**src/rtl/pc_next_unit.sv**
```systemverilog
// Program-counter unit: PC/EPC registers, next-PC mux and a 3-state exception FSM.
// Optional feature macro: PC_ALIGN_CHECK_EN (misaligned normal writes raise cause 3).
module pc_next_unit #(
   parameter int unsigned      WIDTH    = 32,
   parameter logic [WIDTH-1:0] RESET_PC = '0,
   parameter int unsigned      PC_INC   = 4,
   parameter logic [WIDTH-1:0] EXC_BASE = WIDTH'(32'h000000FD)
) (
   input  logic             clk,
   input  logic             reset_n,
   input  logic [1:0]       pc_src,
   input  logic             pc_write,
   input  logic             pc_write_cond,
   input  logic             branch_cond,
   input  logic             stall,
   input  logic [WIDTH-1:0] jump_target,
   input  logic [WIDTH-1:0] alu_result,
   input  logic [WIDTH-1:0] alu_out,
   input  logic             exc_req,
   input  logic [1:0]       exc_cause,
   output logic [WIDTH-1:0] pc_out,
   output logic [WIDTH-1:0] epc_out,
   output logic             exc_busy,
   output logic             exc_ack,
   output logic             pc_written
);

   localparam logic [1:0] IDLE   = 2'd0;
   localparam logic [1:0] SAVE   = 2'd1;
   localparam logic [1:0] VECTOR = 2'd2;

   localparam logic [WIDTH-1:0] INC_W = WIDTH'(PC_INC);

   logic [1:0]       state;
   logic [1:0]       cause_q;
   logic [WIDTH-1:0] next_pc;
   logic             wr_req;
   logic             wr_en;
   logic             take_exc;
   logic [1:0]       take_cause;

   // Next-PC source selection
   always_comb begin
      next_pc = jump_target;
      case (pc_src)
         2'b00:   next_pc = jump_target;
         2'b01:   next_pc = alu_result;
         2'b10:   next_pc = alu_out;
         2'b11:   next_pc = epc_out;
         default: next_pc = jump_target;
      endcase
   end

   assign wr_req = (pc_write | (pc_write_cond & branch_cond)) & ~stall & (state == IDLE);

`ifdef PC_ALIGN_CHECK_EN
   localparam logic [WIDTH-1:0] ALIGN_MASK = WIDTH'(PC_INC - 32'd1);
   logic misaligned;
   assign misaligned = (next_pc & ALIGN_MASK) != '0;

   // A misaligned normal write turns into a cause-3 exception at the same edge
   always_comb begin
      take_exc   = 1'b0;
      take_cause = 2'd0;
      wr_en      = 1'b0;
      if (state == IDLE) begin
         take_exc   = exc_req | (wr_req & misaligned);
         take_cause = exc_req ? exc_cause : 2'd3;
         wr_en      = wr_req & ~misaligned & ~exc_req;
      end else begin
         take_exc   = 1'b0;
         take_cause = 2'd0;
         wr_en      = 1'b0;
      end
   end
`else
   // Exception request in IDLE wins over any simultaneous normal write
   always_comb begin
      take_exc   = 1'b0;
      take_cause = 2'd0;
      wr_en      = 1'b0;
      if (state == IDLE) begin
         take_exc   = exc_req;
         take_cause = exc_cause;
         wr_en      = wr_req & ~exc_req;
      end else begin
         take_exc   = 1'b0;
         take_cause = 2'd0;
         wr_en      = 1'b0;
      end
   end
`endif

   // PC, EPC, exception FSM and registered status outputs
   always_ff @(posedge clk or negedge reset_n) begin
      if (!reset_n) begin
         state      <= IDLE;
         cause_q    <= 2'd0;
         pc_out     <= RESET_PC;
         epc_out    <= '0;
         exc_busy   <= 1'b0;
         exc_ack    <= 1'b0;
         pc_written <= 1'b0;
      end else begin
         case (state)
            IDLE: begin
               exc_ack <= 1'b0;
               if (take_exc) begin
                  state      <= SAVE;
                  cause_q    <= take_cause;
                  epc_out    <= pc_out - INC_W;
                  exc_busy   <= 1'b1;
                  pc_written <= 1'b0;
               end else begin
                  if (wr_en) begin
                     pc_out <= next_pc;
                  end
                  exc_busy   <= 1'b0;
                  pc_written <= wr_en;
               end
            end
            SAVE: begin
               state      <= VECTOR;
               pc_out     <= EXC_BASE + WIDTH'(cause_q);
               exc_busy   <= 1'b1;
               exc_ack    <= 1'b1;
               pc_written <= 1'b1;
            end
            VECTOR: begin
               state      <= IDLE;
               exc_busy   <= 1'b0;
               exc_ack    <= 1'b0;
               pc_written <= 1'b0;
            end
            default: begin
               state      <= IDLE;
               exc_busy   <= 1'b0;
               exc_ack    <= 1'b0;
               pc_written <= 1'b0;
            end
         endcase
      end
   end

endmodule

```
**config.mk**
```make
export PLATFORM = ihp-sg13g2
export DESIGN_NAME = pc_next_unit
export DESIGN_NICKNAME = d
export VERILOG_FILES = /design/src/rtl/pc_next_unit.sv
export SDC_FILE = /design/constraint.sdc
export NUM_CORES = 1
export LEC_CHECK = 0
export ABC_AREA = 1
export ABC_CLOCK_PERIOD_IN_PS = 5700
export BUFFER_PORTS_ARGS = -buffer_cell sg13g2_buf_2
export CAP_MARGIN = 20
export CORE_MARGIN = 20
export CORE_UTILIZATION = 45
export DETAILED_ROUTE_END_ITERATION = 16
export PLACE_DENSITY = 0.75
export SLEW_MARGIN = 5
export SYNTH_ARGS = -nofsm -noshare
export SYNTH_HDL_FRONTEND = slang
export SYNTH_SLANG_ARGS = --single-unit
export TNS_END_PERCENT = 10
```
**constraint.sdc**
```tcl
create_clock -name clk -period 5.7 [get_ports clk]
set_clock_uncertainty 0.2 [all_clocks]
set_input_delay 0.855 -clock clk [delete_from_list [all_inputs] [get_ports clk]]
set_output_delay 0.855 -clock clk [all_outputs]
set_load 0.01 [all_outputs]
```
; ---- Word level (Yosys, flattened, before mapping)
; Index checks and enable logic that the tools add are counted.
[totals]
reg_bits = 71
latch_bits = 0
ram_bits = 0
mem_bits_ro = 0
inputBits = 107
output_inout_bits = 67
wordCells = 41
mem_count = 0
[op_classes]
add_sub_neg = 2
mul = 0
n_div = 0
order_cmp = 0
eq_ne = 7
n_shift = 0
mux = 13
bitwise = 7
reduce_logical = 5
[ops]
columns = operator, n
row1 = 32-bit one-hot mux with 4 select lines, 1
row2 = 32-bit two-way mux, 2
row3 = 32-bit one-hot mux with 2 select lines, 1
row4 = 32-bit by 3-bit subtractor with 32-bit output (second input constant), 1
row5 = 8-bit by 2-bit adder with 9-bit output (first input constant), 1
row6 = 2-bit != test (second input constant), 3
row7 = 1-bit two-way mux, 5
row8 = 1-bit AND, 4
row9 = 2-bit by 1-bit == test with 1-bit output (second input constant), 2
row10 = 2-bit == test (second input constant), 2
row11 = 2-bit zero test, 2
row12 = 1-bit one-hot mux with 2 select lines, 2
row13 = 2-bit one-hot mux with 2 select lines, 1
row14 = 3-bit AND reduction, 1
row15 = 2-bit two-way mux, 1
row16 = 1-bit inverter, 2
row17 = 2-bit AND reduction, 1
row18 = 2-bit nonzero test, 1
row19 = 1-bit OR, 1

; ---- Logic depth before layout (Yosys ltp)
; Gate-level depths: netlist of the first run.
[logic_depth]
depth_word = 9
mapped_depth = 13
ltp_nobuf = 13

; ---- Least setup slack after synthesis of the first run
; No wires, ideal clock.
[synth_path]
path_type = flip-flop to flip-flop
from = reg pc_out[3]
to = reg epc_out[28]
setup_time_ns = 0.121
arrival_time_ns = 1.876
required_ns = 5.379
path_slack_ns = 3.503
path_stages_with_launch = 14
n_path_buf = 0
synth_period_minus_slack_ns = 2.197
cell_sequence = dfrbpq_1 nor2_2 nand4_1 nor3_2 nand4_1 nor3_2 nand3_1 nor3_2 nand3_1 nor2_2 nand2_2 nor2_1 nor2_1 a21oi_2
[synth_between]
elab_chain_cells = 1
[synth_lines]
columns = element, line_no
row1 = from (decl), 21  ; output logic [WIDTH-1:0] pc_out,
row2 = from (signal assigned), 116  ; pc_out <= next_pc;
row3 = from (signal assigned), 124  ; pc_out <= EXC_BASE + WIDTH'(cause_q);
row4 = 32-bit by 3-bit subtractor with 32-bit output, 111  ; epc_out <= pc_out - INC_W;
row5 = to (signal assigned), 111
row6 = to (decl), 22  ; output logic [WIDTH-1:0] epc_out,
; No other way between the ends.
; A chain may end at the register's enable or synchronous reset.

; ---- Final worst setup path of the first run
[layout_path]
from = reg pc_out[2]
to = reg epc_out[28]
; Same word-level chain as after synthesis.

==> results of run 1 <==
[cells in the mapped netlist (all sizes together)]
| master | instances |
|---|---|
| xnor2 | 5 |
| nand3 | 6 |
| nor2 | 29 |
| a22oi | 75 |
| nand2b | 2 |
| nand4 | 2 |
| buf | 24 |
| nor2b | 2 |
| and2 | 1 |
| and3 | 1 |
| a221oi | 1 |
| a21oi | 35 |
| nor3 | 10 |
| inv | 58 |
| o21ai | 30 |
| dfrbpq | 71 |
| a21o | 18 |
| mux2 | 1 |
| nand2 | 80 |
| xor2 | 1 |
[layer usage]
| layer | up-vias | GRT usage (%) | share of wire, % | routed length [um] |
|---|---|---|---|---|
| Metal1 | 2048 | - | - | - |
| Metal2 | 1783 | 22.9 | 51 | 9600 |
| Metal3 | 78 | 15.5 | 46 | 8650 |
| Metal4 | 0 | 0 | 2.1 | 393 |
| Metal5 | - | 0 | 0 | 0 |
[kinds of logic (layout without fill, tap and decap cells)]
| logic type | Yosys count | after routing | synth area share (%) |
|---|---|---|---|
| AOI/OAI and AO/OA | 159 | 159 | 24.3 |
| and+or+nand+nor | 133 | 133 | 15.6 |
| buffers and inverters | 82 | 303 | 7.32 |
| DFF | 71 | 71 | 51.2 |
| xor gates and xnor gates | 6 | 6 | 1.28 |
| muxes | 1 | 1 | 0.267 |
[stage by stage]
step | cell area [um2] | instances | setup slack, ns | power [W] | hold slack [ns]
2_1_floorplan | 6790 | 452 | 3.50 | 0.00104 | 0.0595
3_3_place_gp | 8510 | 647 | 3.22 | 0.00121 | 0.0685
3_5_place_dp | 8510 | 647 | 3.10 | 0.00122 | 0.0901
4_1_cts | 8950 | 673 | 3.07 | 0.00157 | 0.101
5_1_grt | 8950 | 673 | 2.77 | 0.00164 | 0.112
6_report | 8950 | 673 | 3.05 | 0.00157 | 0.0979
[worst max-delay path, stage by stage, from the launching register on]
cell and delay, ns:
dfrbpq_1 0.22, nor2_2 0.11, nand4_1 0.26, nor3_2 0.20, nand4_1 0.26, nor3_2 0.18
nand3_1 0.21, nor3_2 0.16, nand3_1 0.26, nor2_2 0.19, nand2_2 0.09, nor2_1 0.07
nor2_1 0.05, a21oi_2 0.06
[flip-flops by register name (all words and copies together) (netlist names)]
register,count
state,2
pc_written,1
cause_q,2
pc_out,32
exc_ack,1
exc_busy,1
epc_out,32
[area by class of cell]
type                       instances  area, um2
sequential                        71       3480
inverter                          58        316
fill                             795       5390
clock inverter                     9       49.0
timing repair buffer             219       1900
clock buffer                      17        392
multi-input combinational        299       2820
[worst max path at each step]
stage	startpoint	endpoint	slack (ns)
floorplan	pc_out[3]$_DFFE_PN0P_	epc_out[28]$_DFFE_PN0P_	3.50
global placement	pc_out[2]$_DFFE_PN0P_	epc_out[28]$_DFFE_PN0P_	3.22
detailed placement	pc_out[2]$_DFFE_PN0P_	epc_out[28]$_DFFE_PN0P_	3.10
CTS	pc_out[2]$_DFFE_PN0P_	epc_out[28]$_DFFE_PN0P_	3.07
global route	pc_out[2]$_DFFE_PN0P_	epc_out[28]$_DFFE_PN0P_	2.77
finish	pc_out[2]$_DFFE_PN0P_	epc_out[28]$_DFFE_PN0P_	3.05
[power groups by stage]
stage          logic [W]  clock network, W  registers [W]
2_1_floorplan   0.000133                 0       0.000905
3_3_place_gp    0.000314                 0       0.000896
3_5_place_dp    0.000319                 0       0.000900
4_1_cts         0.000322          0.000358       0.000895
5_1_grt         0.000353          0.000378       0.000906
6_report        0.000319          0.000353       0.000894
==> run_results.csv, run 1 <==
group,metric,value,unit
clock_tree,clk_pin_slew,0.03,ns
global_route,antenna_found_initial,0,
worst_setup_path,reg2reg_depth,13,
timing,clock.fmax,0.377,GHz
synthesis,avgSynthCellArea,15.0,um2
synthesis,ys_ff_latch,71,
power_and_ir_drop,powerDensity,175,nW/um2
clock_tree,cts-root-buf,"buf_4",
synthesis,seq_area_frac_synth,51.2,%
layout,layout_common_cells,"buf_2, nand2_1, a22oi_1",
layout,area_growth,31.8,%
min_path,hold_path_depth,1,
synthesis,syn_inst,452,
floorplan,start_util,47.3,%
synthesis,synth_warnings,1,
drt,drt_iter0_markers,228,
run_status,violations,"max-fanout violations",
clock_tree,cts_tree,"done",
power_and_ir_drop,switching_share,24.1,%
timing,min_period,2.65,ns
power_and_ir_drop,power_frac_seq,57.1,%
floorplan,coreArea,14300,um2
synthesis,post_synth_instance_area,6790,um2
worst_setup_path,cp.arrival,2.66,ns
clock_tree,cts_buffer_depth,2,
timing,rsz0062_at_grt,"false",
drt,first_pass_iters,4,
clock_tree,hold_buffers,0,
worst_setup_path,critPathRequiredTime,5.71,ns
drt,wire_per_inst,27.7,um
power_and_ir_drop,combPwrFrac,20.4,%
layout,n_antenna_cell,0,
clock_tree,htreeDepth,4,
floorplan,fp.dieH,163,um
drt,drtAntennaViolNets,0,
floorplan,die_area,26500,um2
synthesis,ys_types,25,
timing,hold_viol,0,
global_route,grt_pass1_vias,4123,
synthesis,synth.top_cell.area_share,51.2,%
worst_setup_path,reg2reg_from,"pc_out[2]$_DFFE_PN0P_",
run_status,outcome,"finished with violations",
placement,gp_congestion,0.608,
synthesis,synth_nets,559,
worst_setup_path,start_kind,"flop",
clock_tree,cts_resized,0,
timing,setup-tns-final,0,ns
power_and_ir_drop,leakagePower,386,nW
layout,final_common_cell,"buf_2",
timing,fin_crit_sh,46.5,%
global_route,overflow,0,
layout,nets,773,
power_and_ir_drop,p_int,0.00119,W
global_route,grt_usage,9.40,%
clock_tree,cts_sinks,71,
floorplan,die_x,163,um
global_route,grt_pass1_wl,28.1,mm
drt,vias_per_cell,5.81,
layout,utilization,62.4,%
global_route,grt_max_degree,17,
power_and_ir_drop,clock_power_share,22.5,%
clock_tree,cts_buffers,17,
placement,dp_hpwl,15.3,mm
synthesis,yosysTopAreaCell,"dfrbpq_1",
synthesis,synth_area_leaders,"dfrbpq_1, a22oi_1, nand2_1, inv_1, a21oi_1",
worst_setup_path,critical_path_class,"flop to flop",
drt,drc,0,
power_and_ir_drop,power.switching,0.000378,W
clock_tree,postCtsSetupBuffers,0,
placement,io_buffer_count,173,
drt,drt_wl_total,18.6,mm
min_path,hp-class,"flop to flop",
timing,slew_headroom,85.4,%
worst_setup_path,rrSetupSlack,3.05,ns
worst_setup_path,path_max_fanout,5,
floorplan,tap_cells,0,
floorplan,ioPinCount,174,
drt,vias,3909,
floorplan,rows,31,
layout,drive_gt1_share,29.4,%
worst_setup_path,r2r_end,"epc_out[28]$_DFFE_PN0P_",
job,cap_viol_max_count,0,
power_and_ir_drop,vdd_ir_drop_max,0.00341,V
timing,report.final.slew_viol_count,0,
timing,drv_fanout,1,
clock_tree,worstSkewPairLatency,0.33,ns
min_path,hold-path-endpoint,"pc_out[0]$_DFFE_PN0P_",
worst_setup_path,worst_setup_path_end_kind,"flop",
timing,finalSetupViolCount,0,
min_path,hold_start,"cause_q[0]$_DFFE_PN0P_",
timing,worst_slew_pin_slew,0.366,ns
Power figures use the tool's default switching activity.
==> run 2, diff against run 1 <==
--- a/config.mk
+++ b/config.mk
@@ -6,7 +6,7 @@
 export NUM_CORES = 1
 export LEC_CHECK = 0
 export ABC_AREA = 1
-export ABC_CLOCK_PERIOD_IN_PS = 5700
+export ABC_CLOCK_PERIOD_IN_PS = 2500
 export BUFFER_PORTS_ARGS = -buffer_cell sg13g2_buf_2
 export CAP_MARGIN = 20
 export CORE_MARGIN = 20
==> constraint.sdc (replaced) <==
create_clock -name clk -period 2.5 [get_ports clk]
set_clock_uncertainty 0.2 [all_clocks]
set_input_delay 0.375 -clock clk [delete_from_list [all_inputs] [get_ports clk]]
set_output_delay 0.375 -clock clk [all_outputs]
set_load 0.01 [all_outputs]
==> run_results.csv, run 2 (synthesis gave the netlist of run 1 again) <==
group,metric,value,unit
run_status,outcome,"finished with violations",
run_status,violations,"max-fanout violations",
layout,nets,792,
global_route,metal3_usage,15.7,%
timing,min_period,2.31,ns
timing,hold_viol,0,
drt,drt_iter0_markers,192,
worst_setup_path,reg2reg_depth,15,
layout,final_common_cell,"buf_2",
worst_setup_path,rrSetupSlack,0.19,ns
job,cap_viol_max_count,0,
worst_setup_path,start_kind,"flop",
layout,n_antenna_cell,0,
floorplan,start_util,47.3,%
layout,drive_gt1_share,29.5,%
timing,clock.fmax,0.433,GHz
min_path,hold_path_depth,3,
placement,dp_hpwl,15.5,mm
global_route,grt_max_degree,17,
power_and_ir_drop,vdd_ir_drop_max,0.00512,V
timing,drv_fanout,1,
layout,fillers,770,
global_route,grt_pass1_wl,28.0,mm
drt,wire_per_inst,27.4,um
layout,area_growth,34.1,%
min_path,hold-path-endpoint,"cause_q[0]$_DFFE_PN0P_",
drt,drt_wl_total,18.9,mm
timing,worst_slew_pin_slew,0.379,ns
power_and_ir_drop,powerDensity,392,nW/um2
clock_tree,clk_pin_slew,0.03,ns
global_route,antenna_found_initial,0,
drt,first_pass_iters,4,
min_path,hp-class,"input pin to flop",
worst_setup_path,r2r_end,"epc_out[31]$_DFFE_PN0P_",
clock_tree,worstSkewPairLatency,0.33,ns
floorplan,ioPinCount,174,
power_and_ir_drop,finalPower,0.00357,W
floorplan,rows,31,
timing,report.final.slew_viol_count,0,
min_path,hold_start,"exc_cause[0]",
clock_tree,cts_tree,"done",
worst_setup_path,path_max_fanout,5,
worst_setup_path,critPathRequiredTime,2.51,ns
floorplan,tap_cells,0,
clock_tree,cts_buffer_depth,2,
floorplan,coreArea,14300,um2
floorplan,die_area,26500,um2
global_route,busiest_layer,"Metal2",
placement,io_buffer_count,173,
timing,fin_crit_sh,92.3,%
floorplan,die_x,163,um
global_route,grt_pass1_vias,4073,
worst_setup_path,critical_path_class,"flop to flop",
global_route,grt_usage,9.45,%
clock_tree,htreeDepth,4,
layout,top_regs,"epc_out x32, pc_out x32",
layout,utilization,63.5,%
clock_tree,cts_buffers,17,
floorplan,fp.dieH,163,um
clock_tree,cts-root-buf,"buf_4",
global_route,use_metal2,22.9,%
timing,finalSetupViolCount,0,
clock_tree,hold_buffers,0,
placement,gp_congestion,0.613,
global_route,overflow,0,
drt,drc,0,
worst_setup_path,cp.arrival,2.32,ns
drt,drtAntennaViolNets,0,
clock_tree,cts_sinks,71,
power_and_ir_drop,leakagePower,380,nW
global_route,use_metal4,0,%
worst_setup_path,reg2reg_from,"pc_out[3]$_DFFE_PN0P_",
drt,vias_per_cell,5.72,
timing,holdWs,0.0174,ns
drt,vias,3960,
timing,slew_headroom,84.9,%
layout,layout_common_cells,"buf_2, nand2_1, a22oi_1",
worst_setup_path,worst_setup_path_end_kind,"flop",
## run 2: metal layers
metal,wire length [um],vias to the layer above
Metal4,311,0
Metal3,8800,62
Metal2,9830,1807
Metal5,0,-
Metal1,-,2091
## run 2: layout make-up
class / count / area, um2 / area share [%]
Multi-Input combinational cell: 299 / 2820 / 30.9
Sequential cell: 71 / 3480 / 38.2
Inverter: 58 / 318 / 3.49
Clock buffer: 17 / 392 / 4.30
Clock inverter: 9 / 49.0 / 0.538
Timing Repair Buffer: 238 / 2050 / 22.5
## run 2: through the flow
stage                     instances  setup TNS (ns)  cell area [um2]  setup WS [ns]
after CTS                       682               0             9030          0.108
after detailed placement        654         -0.0345             8570        -0.0203
after global placement          654               0             8570         0.0977
final                           692               0             9110          0.193
after floorplan                 452               0             6790          0.303
after global routing            692        -0.00417             9110       -0.00417
## run 2: how the worst max path moves through the flow
| stage | startpoint | depth (start not counted) | slack (ns) | endpoint |
|---|---|---|---|---|
| 3_3_place_gp | pc_out[2]$_DFFE_PN0P_ | 13 | 0.1 | epc_out[28]$_DFFE_PN0P_ |
| 6_report | pc_out[3]$_DFFE_PN0P_ | 15 | 0.19 | epc_out[31]$_DFFE_PN0P_ |
| 4_1_cts | pc_out[2]$_DFFE_PN0P_ | 13 | 0.11 | epc_out[29]$_DFFE_PN0P_ |
| 5_1_grt | pc_out[3]$_DFFE_PN0P_ | 15 | -0.004 | epc_out[31]$_DFFE_PN0P_ |
| 3_5_place_dp | pc_out[2]$_DFFE_PN0P_ | 12 | -0.02 | epc_out[29]$_DFFE_PN0P_ |
| 2_1_floorplan | pc_out[3]$_DFFE_PN0P_ | 13 | 0.30 | epc_out[28]$_DFFE_PN0P_ |
## run 2: where the power goes
part	total (W)	internal [W]	switching, W
Clock	0.000801	0.000492	0.000308
Combinational	0.000737	0.000333	0.000404
Sequential	0.00204	0.00189	0.000145
## run 2: worst max-delay path, stage by stage (launching register included)
cell	delay (ns)
dfrbpq_1	0.21
nor2_2	0.07
nand4_1	0.18
nor3_2	0.18
nand4_1	0.14
buf_2	0.11
nor3_2	0.13
nand3_1	0.21
nor3_2	0.17
nand3_1	0.10
buf_4	0.11
nor3_2	0.15
nand2_1	0.08
nand2_1	0.04
nand3_1	0.07
nand2_1	0.04
## run 2: repair_timing
action | 4_1_cts | 5_1_grt
pin swaps | 1 | 9
setup endpoints to repair | 4 | 8
setup buffers | 2 | 10
gates resized for setup | 0 | 2
==> run 3, diff against run 2 <==
--- a/config.mk
+++ b/config.mk
@@ -7,12 +7,11 @@
 export LEC_CHECK = 0
 export ABC_AREA = 1
 export ABC_CLOCK_PERIOD_IN_PS = 2500
-export BUFFER_PORTS_ARGS = -buffer_cell sg13g2_buf_2
 export CAP_MARGIN = 20
 export CORE_MARGIN = 20
-export CORE_UTILIZATION = 45
+export CORE_UTILIZATION = 28
 export DETAILED_ROUTE_END_ITERATION = 16
-export PLACE_DENSITY = 0.75
+export DONT_BUFFER_PORTS = 1
 export SLEW_MARGIN = 5
 export SYNTH_ARGS = -nofsm -noshare
 export SYNTH_HDL_FRONTEND = slang
==> run_results.csv, run 3 (synthesis gave the netlist of run 1 again) <==
group,metric,value,unit
layout,top_regs,"epc_out x32, pc_out x32",
worst_setup_path,cp.arrival,2.27,ns
clock_tree,cts-root-buf,"buf_8",
drt,drt_wl_total,19.4,mm
layout,drive_gt1_share,6.08,%
run_status,outcome,"finished with violations",
worst_setup_path,cpMostUsedCell,"nor3_2",
floorplan,die_x,196,um
floorplan,start_util,28.9,%
floorplan,ioPinCount,174,
layout,fillers,1548,
timing,slew_headroom,79.9,%
placement,dp.cells,469,
placement,io_buffer_count,0,
placement,dp_hpwl,15.6,mm
timing,finalSetupViolCount,0,
run_status,violations,"negative hold slack, max-fanout violations",
timing,min_period,2.30,ns
worst_setup_path,cp_slowest_cell,"dfrbpq_2",
worst_setup_path,worst_setup_path_end_kind,"flop",
timing,report.final.slew_viol_count,0,
clock_tree,cts_tree,"done",
clock_tree,cts_buffers,17,
timing,setup-tns-final,0,ns
timing,hold_viol,20,
drt,vias_per_cell,6.71,
global_route,grt_pass1_wl,28.3,mm
global_route,overflow,0,
drt,wl_metal3,9.14,mm
layout,area_growth,15.9,%
clock_tree,clk_pin_slew,0.03,ns
timing,fin_crit_sh,92.0,%
job,cap_viol_max_count,0,
worst_setup_path,path_max_fanout,5,
layout,finish.instance_area,7870,um2
timing,clock.fmax,0.435,GHz
power_and_ir_drop,vdd_ir_drop_max,0.00301,V
layout,layout_common_cells,"nand2_1, a22oi_1, dfrbpq_1",
floorplan,tap_cells,0,
timing,worst_slew_pin_slew,0.504,ns
global_route,grt_max_degree,72,
global_route,grt_pass1_vias,3498,
layout,final_common_cell,"nand2_1",
floorplan,coreArea,23500,um2
power_and_ir_drop,leakagePower,1020,nW
clock_tree,htreeDepth,4,
layout,final_cells,510,
placement,gp_congestion,0.592,
floorplan,rows,40,
worst_setup_path,start_kind,"flop",
worst_setup_path,critical_path_class,"flop to flop",
min_path,hp-class,"input pin to async pin",
worst_setup_path,crit_chain,"nor2_2 > nand4_1 > nor3_2 > nand4_1 > nor3_2 > nand3_1 > nor3_2 > nand3_1 > buf_4 > nor2_2 > buf_8 > nand2_1 > nand2_1 > a22oi_1",
worst_setup_path,max_stage_delay,0.21,ns
timing,holdWs,-0.0135,ns
placement,placed_cell_area,6910,um2
drt,wire_per_inst,38.0,um
drt,routedLengthmetal2,9.90,mm
floorplan,die_area,38300,um2
timing,rsz0062_at_grt,"false",
drt,drt_iter0_markers,156,
clock_tree,cts_sinks,71,
global_route,grt_usage,6.78,%
layout,nets,610,
drt,vias,3420,
drt,drc,0,
floorplan,fp.dieH,196,um
layout,n_antenna_cell,0,
clock_tree,worstSkewPairLatency,0.30,ns
global_route,antenna_found_initial,0,
worst_setup_path,critPathRequiredTime,2.47,ns
clock_tree,cts_buffer_depth,2,
drt,drtAntennaViolNets,0,
drt,metal4_length,367,um
drt,first_pass_iters,4,
power_and_ir_drop,powerDensity,500,nW/um2
timing,drv_fanout,1,
[run 3: layer usage]
| layer | vias to the layer above | track usage, % | part of all wire [%] |
|---|---|---|---|
| Metal4 | 0 | 0 | 1.9 |
| Metal5 | - | 0 | 0 |
| Metal1 | 1739 | - | - |
| Metal2 | 1629 | 16.1 | 51 |
| Metal3 | 52 | 11.5 | 47 |
[run 3: worst max-delay path, delay by kind of cell, from the launching register on]
family / cells / cell delay, ns
buffers and inverters: 2 / 0.21
AOI/OAI and AO/OA: 1 / 0.07
and+or+nand+nor: 11 / 1.48
DFF: 1 / 0.21
[run 3: timing repair]
action                                 in CTS  in global routing
gates resized for setup                     0                  3
hold buffers                                2                  1
setup endpoints to repair                   2                  6
endpoints found under the hold margin       2                  3
pin swaps                                   1                 10
setup buffers                               1                 11
[run 3: metrics by stage]
step | utilization, % | total power, W | setup slack [ns]
after CTS | 33.0 | 0.00396 | 0.119
after global placement | 29.4 | 0.00255 | 0.0643
final | 33.5 | 0.00394 | 0.200
after floorplan | - | 0.00237 | 0.303
after detailed placement | 29.4 | 0.00257 | -0.00917
after global routing | 33.5 | 0.00410 | 0.00295
[run 3: final timing paths]
path	start	endpoint	slack (ns)	cells after the start
setup reg to reg	pc_out[3]$_DFFE_PN0P_	epc_out[27]$_DFFE_PN0P_	0.20	14
hold / removal	reset_n	state[1]$_DFFE_PN0P_	-0.01	0
min in group clk	exc_req	state[0]$_DFFE_PN0P_	0.02	1
setup / recovery	pc_out[3]$_DFFE_PN0P_	epc_out[27]$_DFFE_PN0P_	0.20	14
hold reg to reg	cause_q[0]$_DFFE_PN0P_	pc_out[0]$_DFFE_PN0P_	0.09	1
max in group asynchronous	reset_n	pc_out[26]$_DFFE_PN0P_	1.66	1
[run 3: cell type report]
type | count | area [um2] | share of cell area [%]
flip-flops and latches | 71 | 3480 | 44.2
clock inverters | 9 | 49.0 | 0.622
repair buffers | 56 | 459 | 5.83
multi-input cells | 299 | 2820 | 35.8
clock buffers | 17 | 749 | 9.52
inverters | 58 | 318 | 4.03
[run 3: report_power, final]
group / internal [W] / switching (W)
Sequential: 0.00190 / 0.000248
Clock: 0.000968 / 0.000407
Combinational: 0.000169 / 0.000248
